[src/rtl/serial_subtractor.sv]
// Bit-serial, LSB-first subtractor: d = a - b - bin over WIDTH cycles with one full-subtractor cell.
// Define SERIAL_SUB_OVF_EN to add the signed-overflow output ovf.
module serial_subtractor #(
   parameter int WIDTH = 4
) (
   input  logic             clk,
   input  logic             rst_n,
   input  logic             start,
   input  logic [WIDTH-1:0] a,
   input  logic [WIDTH-1:0] b,
   input  logic             bin,
   output logic             busy,
   output logic             done,
   output logic [WIDTH-1:0] d,
   output logic             bout
`ifdef SERIAL_SUB_OVF_EN
   ,
   output logic             ovf
`endif
);

   localparam int CW = $clog2(WIDTH);

   typedef enum logic [1:0] {
      IDLE = 2'd0,
      RUN  = 2'd1,
      DONE = 2'd2
   } state_t;

   state_t           state_q;
   state_t           state_d;
   logic [WIDTH-1:0] sa;
   logic [WIDTH-1:0] sb;
   logic [WIDTH-1:0] res;
   logic [WIDTH-1:0] res_nxt;
   logic             br;
   logic             br_nxt;
   logic             dbit;
   logic [CW-1:0]    cnt;
   logic             last;
`ifdef SERIAL_SUB_OVF_EN
   logic             a_msb;
   logic             b_msb;
`endif

   // Handshake: start is a request accepted only in IDLE; busy is high from the
   // cycle after acceptance through DONE, and done pulses once when d/bout update.
   assign busy = (state_q != IDLE);
   assign done = (state_q == DONE);

   always_comb begin
      dbit    = sa[0] ^ sb[0] ^ br;
      br_nxt  = (~sa[0] & sb[0]) | (~(sa[0] ^ sb[0]) & br);
      res_nxt = WIDTH'({dbit, res} >> 1);
      last    = (cnt == CW'(WIDTH - 1));
   end

   always_comb begin
      state_d = state_q;
      case (state_q)
         IDLE:    if (start) state_d = RUN;
         RUN:     if (last) state_d = DONE;
         DONE:    state_d = IDLE;
         default: state_d = IDLE;
      endcase
   end

   always_ff @(posedge clk) begin
      if (!rst_n) begin
         state_q <= IDLE;
      end else begin
         state_q <= state_d;
      end
   end

   always_ff @(posedge clk) begin
      if (!rst_n) begin
         sa   <= '0;
         sb   <= '0;
         res  <= '0;
         br   <= 1'b0;
         cnt  <= '0;
         d    <= '0;
         bout <= 1'b0;
`ifdef SERIAL_SUB_OVF_EN
         a_msb <= 1'b0;
         b_msb <= 1'b0;
         ovf   <= 1'b0;
`endif
      end else if (state_q == IDLE) begin
         if (start) begin
            sa  <= a;
            sb  <= b;
            br  <= bin;
            cnt <= '0;
`ifdef SERIAL_SUB_OVF_EN
            a_msb <= a[WIDTH-1];
            b_msb <= b[WIDTH-1];
`endif
         end
      end else if (state_q == RUN) begin
         sa  <= sa >> 1;
         sb  <= sb >> 1;
         br  <= br_nxt;
         res <= res_nxt;
         cnt <= cnt + CW'(1);
         // The final bit step writes straight into the held outputs.
         if (last) begin
            d    <= res_nxt;
            bout <= br_nxt;
`ifdef SERIAL_SUB_OVF_EN
            ovf  <= (a_msb != b_msb) && (dbit != a_msb);
`endif
         end
      end
   end

endmodule

[config.mk]
export PLATFORM = ihp-sg13g2
export DESIGN_NAME = serial_subtractor
export DESIGN_NICKNAME = d
export VERILOG_FILES = /design/src/rtl/serial_subtractor.sv
export SDC_FILE = /design/constraint.sdc
export NUM_CORES = 1
export LEC_CHECK = 0
export ABC_AREA = 1
export BUFFER_PORTS_ARGS = -buffer_cell sg13g2_buf_2
export CAP_MARGIN = 20
export CORE_AREA = 18 18 81 84
export CTS_CLUSTER_SIZE = 8
export DETAILED_ROUTE_END_ITERATION = 16
export DIE_AREA = 0 0 99 102
export HOLD_SLACK_MARGIN = 0.15
export PLACE_DENSITY = 0.78
export SYNTH_ARGS = -nofsm -noshare
export SYNTH_HDL_FRONTEND = slang
export SYNTH_SLANG_ARGS = --single-unit
[constraint.sdc]
create_clock -name clk -period 1.1 [get_ports clk]
set_input_delay 0.11 -clock clk [delete_from_list [all_inputs] [get_ports clk]]
set_output_delay 0.11 -clock clk [all_outputs]
set_load 0.1 [all_outputs]
== Word level (Yosys, flattened, before mapping) ==
Cells that the tools add are included.

* Add/sub/neg operators: 1
* Equal/unequal tests: 5
* Multiplexer cells: 15
* Bitwise logic cells: 8
* Reductions and logical operators: 7

{| class="wikitable"
|+ Operators with widths
! operator !! count
|-
| 2-to-1 mux 4 bit || 6
|-
| 2-to-1 mux 2 bit || 5
|-
| AND reduction 2 bit || 3
|-
| equality test 2 bit, second input constant || 2
|-
| inequality test 2 bit, second input constant || 2
|-
| case mux 2 bit (2 select lines) || 1
|-
| nonzero test 2 bit || 2
|-
| 2-to-1 mux 1 bit || 3
|-
| inverter 1 bit || 3
|-
| AND reduction 3 bit || 1
|-
| adder 2 x 1 -> 2 bit, second input constant || 1
|-
| AND 1 bit || 2
|-
| equality test 2 x 1 -> 1 bit, second input constant || 1
|-
| logical NOT 2 bit || 1
|-
| bitwise XOR 1 bit || 2
|-
| bitwise OR 1 bit || 1
|}

* Word-level logic and storage cells: 44
* Flip-flop bits (word level): 22
* Output and inout port bits: 7

== Longest topological paths before layout ==
Gate-level depths: netlist of the first run.

* Depth after elaboration: 6
* Mapped depth: 6
* Depth with buffers taken out: 6

== Worst setup path after synthesis of the first run ==
No wires, ideal clock.

* Kind: flip-flop to flip-flop
* From: reg state_q[0]
* To: reg sa[3]
* Clock period less this slack: 1.047 ns
* Cell stages (with the launch flop): 6
* Path slack: 0.053 ns
* Arrival: 0.925 ns
* Required time: 0.978 ns
* Path through: dfrbpq_1 nor2_1 inv_1 nor2b_1 a22oi_1 nor2_1

* Longest elaborated chain between the ends: 3

{| class="wikitable"
|+ Ends and longest elaborated chain
! element !! line !! RTL
|-
| start: declaration || 30 || <nowiki>state_t state_q;</nowiki>
|-
| start signal: assignment || 72 || <nowiki>state_q <= state_d;</nowiki>
|-
| equality test 2 x 1 -> 1 bit / logical NOT 2 bit (equally long branches) || 101, 90 ||
|-
| nonzero test 2 bit (no source line) / inequality test 2 bit (equally long branches) || n/a ||
|-
| AND reduction 2 bit (no source line) || n/a ||
|-
| end signal: assignment || 102 || <nowiki>sa <= sa >> 1;</nowiki>
|-
| end: declaration || 32 || <nowiki>logic [WIDTH-1:0] sa;</nowiki>
|}

Several ways; a longest one is shown, not always the timed one.
A chain may end at the register's enable or synchronous reset.

== Worst setup path in the final report of the first run ==
* From: reg state_q[0]
* To: out busy

* Longest elaborated chain between the ends: 1

{| class="wikitable"
|+ Ends and longest elaborated chain
! element !! line !! RTL
|-
| nonzero test 2 bit || 48 || <nowiki>assign busy = (state_q != IDLE);</nowiki>
|-
| end: declaration || 12 || <nowiki>output logic busy,</nowiki>
|}

Every way passes these cells.

==> flow_metrics.py, run 1 <==
metrics = {
    "clocking": {
        "postCtsSetupBuffers": 0,
        "cts.clk_slew.worst_paths_ns": 0.06,
        "htree_levels": 2,
        "clk_latency_ns": 0.20,
        "cts_tree": "built",
        "cts_num_sinks": 21,
        "clockBufferDepth": 2,
        "root_buffer": "buf_2",
        "cts_buffers": 5,
    },
    "sta": {
        "finalCritPeriodShare": 0.911,
        "slew_violations": 0,
        "post-route-min-period_ns": 1.00,
        "fmax_ghz": 0.998,
        "tns_ns": 0,
        "rsz0062_at_grt": "no",
        "maxSlewHeadroom": 0.913,
        "fin_ws_ns": 0.0978,
        "clock_skew_ns": 0.00539,
        "drv_fanout": 0,
        "finalSetupViolCount": 0,
        "tightest_slew_ns": 0.218,
        "finalHoldViolations": 0,
    },
    "yosys": {
        "ys_seq_elements": 21,
        "syn_inst": 104,
        "netlist_top_cells_area": "dfrbpq_1, a21oi_1, o21ai_1, nor2b_1, nand3_1",
        "yosys.area_share.simple": 0.139,
        "yosys_warnings": 1,
        "synth_mux_area_frac": 0,
        "synth_comb_area_leader": "compound AO/OA/AOI/OAI gates",
        "seq_area_frac_synth": 0.588,
        "synth.largest_area_cell": "dfrbpq_1",
        "synth_flop_cell": "dfrbpq_1",
        "syn_area_um2": 1750,
        "synth-xor-area-share": 0.0166,
        "ys_types": 20,
        "synth.avg_cell_area_um2": 16.8,
        "synth_top_area_share": 0.588,
        "synth-compound-area-share": 0.199,
    },
    "floorplanning": {
        "die_h_um": 102,
        "die_w_um": 99,
        "core-area_um2": 4010,
        "die_area_um2": 10100,
        "core.rowCount": 17,
        "initial_core_util": 0.436,
        "io_pins": 19,
        "nWellTaps": 0,
    },
    "route": {
        "drt_iter0_drc": 27,
        "ant_nets": 0,
        "viasPerCell": 5.02,
        "wl_metal2_mm": 1.74,
        "wl_metal3_mm": 1.21,
        "wl_metal4_um": 64,
        "wl_mm": 3.01,
        "vias": 818,
        "drt_pre_antenna_iters": 4,
        "drc_errors": 0,
        "routedWlPerCell_um": 18.5,
    },
    "worst_hold_path": {
        "holdPathEnd": "sb[1]",
        "hold_start": "b[1]",
        "hold_class": "input port to register",
        "min_path_cells": 3,
    },
    "placed_design": {
        "gp_congestion": 0.459,
        "pre_cts_ws_ns": 0.137,
        "hpwl_mm": 2.33,
        "io_buffers": 18,
    },
    "grt": {
        "grt_pass1_wl_mm": 5.16,
        "grt_max_degree": 9,
        "grt_pass1_vias": 864,
        "overflow": 0,
        "grt_use_total": 0.0478,
        "antenna_found_initial": 0,
    },
    "setup_path": {
        "worst_setup_path_start_kind": "register",
        "r2r_slack_ns": 0.16,
        "arrival_ns": 0.89,
        "crit_type": "register to primary output",
        "cp-end-kind": "primary output",
        "critPathSlowestCell": "dfrbpq_1",
        "crit_required_ns": 0.99,
        "crit_fanout": 6,
        "r2r_start": "state_q[0]",
        "r2r_cells": 5,
        "r2r_end": "sb[1]",
        "cp_cell_sequence": "nor2_2 -> inv_1 -> buf_2",
        "cpPeakStageDelay_ns": 0.25,
    },
    "power_and_ir_drop": {
        "ir_worst_vdd_uv": 4490,
        "p_per_area_nw_per_um2": 655,
        "power_mw": 1.51,
        "leakage_nw": 117,
    },
    "cells_and_area": {
        "utilization": 0.573,
        "area_growth_pct": 31.4,
        "num_antenna_cells": 0,
        "nets": 174,
        "drive_above_1_share": 0.178,
    },
    "status": {
        "run_status": "finished clean",
    },
    "run": {
        "drv_cap": 0,
    },
}
## per-stage QoR
stage | hold WS, ns | cell area, µm² | std cells
after floorplan | 0.234 | 1890 | 124
after global placement | 0.285 | 2090 | 146
after detailed placement | 0.293 | 2090 | 146
after CTS | 0.160 | 2300 | 163
after global routing | 0.155 | 2300 | 163
final | 0.152 | 2300 | 163
## logic make-up after synthesis
group	after synthesis
xor gates and xnor gates	2
other	1
and+or+nand+nor	28
AOI/OAI and AO/OA	38
DFF	21
buffers and inverters	14
## power breakdown
part	total, mW	internal [mW]	switching (mW)
logic	0.148	0.0665	0.0812
clock network	0.263	0.0989	0.164
registers	1.09	1.07	0.0209
## cells in the mapped netlist, types with 2 or more instances
library cell   n
a21oi_1       19
a22oi_1        2
buf_1          3
dfrbpq_1      21
inv_1          8
nand2_1        5
nand3_1        5
nor2_1         5
nor2_2         2
nor2b_1        7
nor3_1         2
o21ai_1       17
## layout by cell type (no fill, tap or decap)
| cell | count |
|---|---|
| xor2_1 | 1 |
| nor2_2 | 3 |
| o21ai_1 | 17 |
| inv_1 | 11 |
| nor2b_1 | 7 |
| nor3_1 | 2 |
| dfrbpq_1 | 21 |
| nand2_1 | 5 |
| tiehi | 21 |
| a21oi_1 | 19 |
| and3_1 | 1 |
| nand2b_1 | 1 |
| buf_1 | 7 |
| a22oi_1 | 2 |
| nor2_1 | 4 |
| dlygate4sd3_1 | 9 |
| xnor2_1 | 1 |
| inv_4 | 1 |
| inv_2 | 1 |
| nand3_1 | 5 |
| buf_2 | 24 |
## final cells by class
class	instances	area (µm²)
clock inverter	3	16.3
sequential	21	1030
tie	21	152
inverter	10	61.7
clock buffer	5	45.4
fill	231	1710
multi-input combinational	68	624
timing repair buffer	35	370
## how the worst max path moves through the flow
stage / start / to / slack, ns / depth (start not counted)
after floorplan: state_q[0] / sa[3] / 0.05 / 5
after global placement: state_q[0] / sb[1] / 0.20 / 5
after detailed placement: state_q[0] / sb[3] / 0.14 / 5
after CTS: state_q[0] / busy / 0.08 / 3
after global routing: state_q[0] / busy / 0.01 / 3
final: state_q[0] / busy / 0.1 / 3
## flip-flops by register name (all words and copies together), names as in the netlist
name	cells
d	4
sa	4
sb	4
res	3
cnt	2
state_q	2
bout	1
br	1
## what timing repair did
action / 4_1_cts / 5_1_grt
endpoints found under the hold margin: 14 / 0
hold buffers: 9 / 0
endpoints found under the setup margin: 1 / 0
resized for setup: 1 / 0
## metal layers
layer / GRT usage / up-vias / part of all wire
Metal1: - / 463 / -
Metal5: 0 / - / 0
Metal4: 0 / 0 / 0.021
Metal2: 0.126 / 340 / 0.58
Metal3: 0.0702 / 15 / 0.40
## critical path, delay by kind of cell, from the launching register on
| kind | cells | cell delay, ns |
|---|---|---|
| buf+inv | 2 | 0.30 |
| flops | 1 | 0.25 |
| simple gates | 1 | 0.14 |
(Power assumes the default switching activity.)
==> run 2, diff against run 1 <==
clock period = 1.05 ns   (was 1.1 ns; I/O delays follow)
==> flow_metrics.py, run 2 (synthesized netlist as in run 1, its figures left out) <==
metrics = {
    "status": {
        "run_status": "finished clean",
    },
    "route": {
        "wl_metal3_mm": 1.22,
        "viasPerCell": 4.98,
        "wl_metal2_mm": 1.56,
        "routedWlPerCell_um": 17.3,
        "drt_pre_antenna_iters": 4,
        "wl_mm": 2.83,
        "vias": 817,
        "drt_iter0_drc": 83,
        "drc_errors": 0,
        "ant_nets": 0,
        "wl_metal4_um": 55,
    },
    "floorplanning": {
        "core-area_um2": 4010,
        "die_w_um": 99,
        "core.rowCount": 17,
        "initial_core_util": 0.436,
        "die_area_um2": 10100,
        "die_h_um": 102,
        "io_pins": 19,
        "nWellTaps": 0,
    },
    "sta": {
        "rsz0062_at_grt": "no",
        "post-route-min-period_ns": 0.972,
        "finalCritPeriodShare": 0.925,
        "finalHoldViolations": 0,
        "fmax_ghz": 1.03,
        "maxSlewHeadroom": 0.914,
        "clock_skew_ns": 0.00244,
        "drv_fanout": 0,
        "slew_violations": 0,
        "tightest_slew_ns": 0.216,
        "tns_ns": 0,
        "finalSetupViolCount": 0,
    },
    "clocking": {
        "clk_latency_ns": 0.19,
        "cts.clk_slew.worst_paths_ns": 0.06,
        "cts_tree": "built",
        "cts_buffers": 5,
        "postCtsSetupBuffers": 0,
        "clockBufferDepth": 2,
        "cts_num_sinks": 21,
        "root_buffer": "buf_2",
        "htree_levels": 2,
    },
    "setup_path": {
        "r2r_slack_ns": 0.10,
        "crit_type": "register to primary output",
        "cp-startpoint": "state_q[0]",
        "worst_setup_path_start_kind": "register",
        "r2r_cells": 5,
        "r2r_end": "sb[0]",
        "crit_fanout": 6,
        "worstSetupEndpoint": "busy",
        "crit_required_ns": 0.94,
        "r2r_start": "state_q[0]",
        "arrival_ns": 0.87,
        "cp-end-kind": "primary output",
    },
    "cells_and_area": {
        "final_common_cell": "buf_2",
        "layout_common_cells": "buf_2, dfrbpq_1, tiehi",
        "nets": 175,
        "stdcell_area_um2": 2320,
        "num_antenna_cells": 0,
        "reg.largest.list": "d: 4 flops, sa: 4 flops, sb: 4 flops",
        "area_growth_pct": 32.8,
        "finalNonFillerCells": 164,
        "drive_above_1_share": 0.183,
    },
    "grt": {
        "grt_pass1_wl_mm": 4.83,
        "grt_max_degree": 9,
        "overflow": 0,
        "antenna_found_initial": 0,
        "grt_pass1_vias": 839,
        "grt_use_total": 0.0445,
    },
    "placed_design": {
        "io_buffers": 18,
        "dp_cells": 146,
        "gp_congestion": 0.461,
        "hpwl_mm": 2.18,
        "post_dp_cell_area_um2": 2090,
    },
    "run": {
        "drv_cap": 0,
    },
    "power_and_ir_drop": {
        "p_per_area_nw_per_um2": 679,
        "ir_worst_vdd_uv": 3290,
        "leakage_nw": 116,
        "power_mw": 1.58,
    },
    "worst_hold_path": {
        "hold_class": "input port to register",
    },
}
[run 2: cell types whose count changed in the layout (fill, tap and decap cells not counted)]
cell           delta
dlygate4sd3_1     +1
buf_4             +1
buf_1             -1
[run 2: cell type report]
cell class	instances	area [µm²]
clock buffers	5	45.4
tie cells	21	152
clock inverters	3	16.3
inverters	10	61.7
repair buffers	36	394
multi-input cells	68	624
flip-flops and latches	21	1030
fillers	227	1690
[run 2: what timing repair did]
action,in CTS,in global routing
gates resized for setup,1,0
hold endpoints to repair,14,0
setup endpoints to repair,1,0
hold buffers,10,0
[run 2: per-stage QoR]
step / utilization / hold WS, ns / worst slack (ns)
floorplan: - / 0.229 / 0.00265
CTS: 0.579 / 0.180 / 0.0745
detailed placement: 0.522 / 0.292 / 0.146
finish: 0.579 / 0.193 / 0.0784
global route: 0.579 / 0.180 / 0.00619
global placement: 0.522 / 0.286 / 0.155
[run 2: how the worst min path moves through the flow]
stage / start / to / slack, ns / depth (start not counted)
floorplan: a[3] / sa[3] / 0.23 / 2
detailed placement: d[2] / d[2] / 0.29 / 2
CTS: start / sa[3] / 0.18 / 4
global placement: d[1] / d[1] / 0.29 / 2
finish: start / sb[3] / 0.19 / 4
global route: start / sb[3] / 0.18 / 4
[run 2: critical path, stage by stage, from the launching register on]
cell      delay, ns
dfrbpq_1       0.25
nor2_2         0.13
inv_1          0.09
buf_2          0.21
[run 2: power breakdown]
group / internal (mW) / switching [mW]
combinational: 0.0733 / 0.0828
sequential: 1.12 / 0.0209
clock: 0.104 / 0.172
[run 2: metal layers]
metal   GRT usage  part of all wire
Metal5          0                 0
Metal4          0             0.019
Metal3     0.0673              0.43
Metal2      0.116              0.55
==> run 3, diff against run 2 <==
PLACE_DENSITY = 0.67   (was 0.78)
==> flow_metrics.py, run 3 (synthesized netlist as in run 1, its figures left out) <==
metrics = {
    "cells_and_area": {
        "layout_common_cells": "buf_2, dfrbpq_1, tiehi",
        "nets": 175,
        "layout.area.seq_um2": 1030,
        "reg.largest.list": "d: 4 flops, sa: 4 flops, sb: 4 flops",
        "final_common_cell": "buf_2",
        "fillers": 238,
        "num_antenna_cells": 0,
        "drive_above_1_share": 0.183,
        "finalNonFillerCells": 164,
        "multi_input_area_um2": 621,
        "utilization": 0.579,
        "area_growth_pct": 32.7,
    },
    "route": {
        "viasPerCell": 5.06,
        "drt_iter0_drc": 62,
        "drc_errors": 0,
        "routedWlPerCell_um": 19.2,
        "drt_pre_antenna_iters": 2,
        "vias": 830,
        "wl_mm": 3.15,
        "ant_nets": 0,
    },
    "floorplanning": {
        "die_h_um": 102,
        "nWellTaps": 0,
        "die_w_um": 99,
        "core.rowCount": 17,
        "initial_core_util": 0.436,
        "io_pins": 19,
        "core-area_um2": 4010,
        "die_area_um2": 10100,
    },
    "sta": {
        "maxSlewHeadroom": 0.913,
        "tightest_slew_ns": 0.219,
        "finalCritPeriodShare": 0.894,
        "whs_ns": 0.169,
        "drv_fanout": 0,
        "post-route-min-period_ns": 0.938,
        "fmax_ghz": 1.07,
        "clock_skew_ns": 0.00571,
        "slew_violations": 0,
        "finalSetupViolCount": 0,
        "finalHoldViolations": 0,
        "rsz0062_at_grt": "no",
        "tns_ns": 0,
    },
    "grt": {
        "grt_use_total": 0.0507,
        "antenna_found_initial": 0,
        "grt_pass1_vias": 905,
        "overflow": 0,
        "grt_max_degree": 9,
        "grt_pass1_wl_mm": 5.46,
    },
    "setup_path": {
        "cp_cell_sequence": "nor2_1 -> inv_1 -> buf_2",
        "r2r_slack_ns": 0.12,
        "crit_required_ns": 0.94,
        "cp-end-kind": "primary output",
        "crit_fanout": 5,
        "crit_type": "register to primary output",
        "worst_setup_path_start_kind": "register",
        "cpPeakStageDelay_ns": 0.24,
        "critPathSlowestCell": "dfrbpq_1",
        "arrival_ns": 0.83,
    },
    "clocking": {
        "root_buffer": "buf_2",
        "clockBufferDepth": 2,
        "cts.clk_slew.worst_paths_ns": 0.07,
        "clk_latency_ns": 0.20,
        "htree_levels": 2,
        "cts_buffers": 5,
        "cts_num_sinks": 21,
        "cts_tree": "built",
    },
    "placed_design": {
        "gp_congestion": 0.470,
        "io_buffers": 18,
        "dp_cells": 147,
        "hpwl_mm": 2.41,
    },
    "run": {
        "drv_cap": 0,
    },
    "status": {
        "run_status": "finished clean",
    },
    "power_and_ir_drop": {
        "p_per_area_nw_per_um2": 683,
        "leakage_nw": 114,
        "ir_worst_vdd_uv": 5220,
    },
    "worst_hold_path": {
        "hold_class": "input port to register",
    },
}
run 3: cell count changes in the layout (fill, tap and decap cells not counted), sizes merged:
cell,change
dlygate4sd3,-1
buf,+1
run 3: critical path, delay by kind of cell (launching register included):
family | cells | cell delay (ns)
and+or+nand+nor | 1 | 0.10
DFF | 1 | 0.24
buffers and inverters | 2 | 0.30
run 3: worst paths after layout:
kind	from	to	cells past startpoint
setup / recovery	state_q[0]	busy	3
hold / removal	bin	br	4
setup reg to reg	state_q[0]	sa[0]	6
hold reg to reg	bout	bout	2
run 3: what timing repair did:
item / 4_1_cts / 5_1_grt
hold buffers: 9 / 0
setup buffers: 0 / 0
resized for setup: 0 / 0
hold endpoints to repair: 13 / 0
run 3: report_power, final:
part	internal [mW]	switching (mW)
clock network	0.104	0.173
registers	1.12	0.0214
logic	0.0749	0.0867
run 3: cell type report:
type / count / area share
tie cells: 21 / 0.0657
inverters: 10 / 0.0266
clock inverters: 3 / 0.00704
multi-input cells: 68 / 0.267
clock buffers: 5 / 0.0195
flip-flops and latches: 21 / 0.443
repair buffers: 36 / 0.170
run 3: stage by stage:
| stage | instance area [µm²] | total power [mW] | setup slack (ns) |
|---|---|---|---|
| 2_1_floorplan | 1890 | 1.25 | 0.00265 |
| 3_3_place_gp | 2110 | 1.30 | 0.182 |
| 3_5_place_dp | 2110 | 1.31 | 0.151 |
| 4_1_cts | 2320 | 1.60 | 0.0919 |
| 5_1_grt | 2320 | 1.66 | 0.0276 |
| 6_report | 2320 | 1.58 | 0.112 |
run 3: layer usage:
layer	vias up	GRT usage	routed length [µm]
Metal1	466	-	-
Metal2	359	0.134	1860
Metal3	5	0.0743	1270
Metal4	0	0	20
Metal5	-	0	0
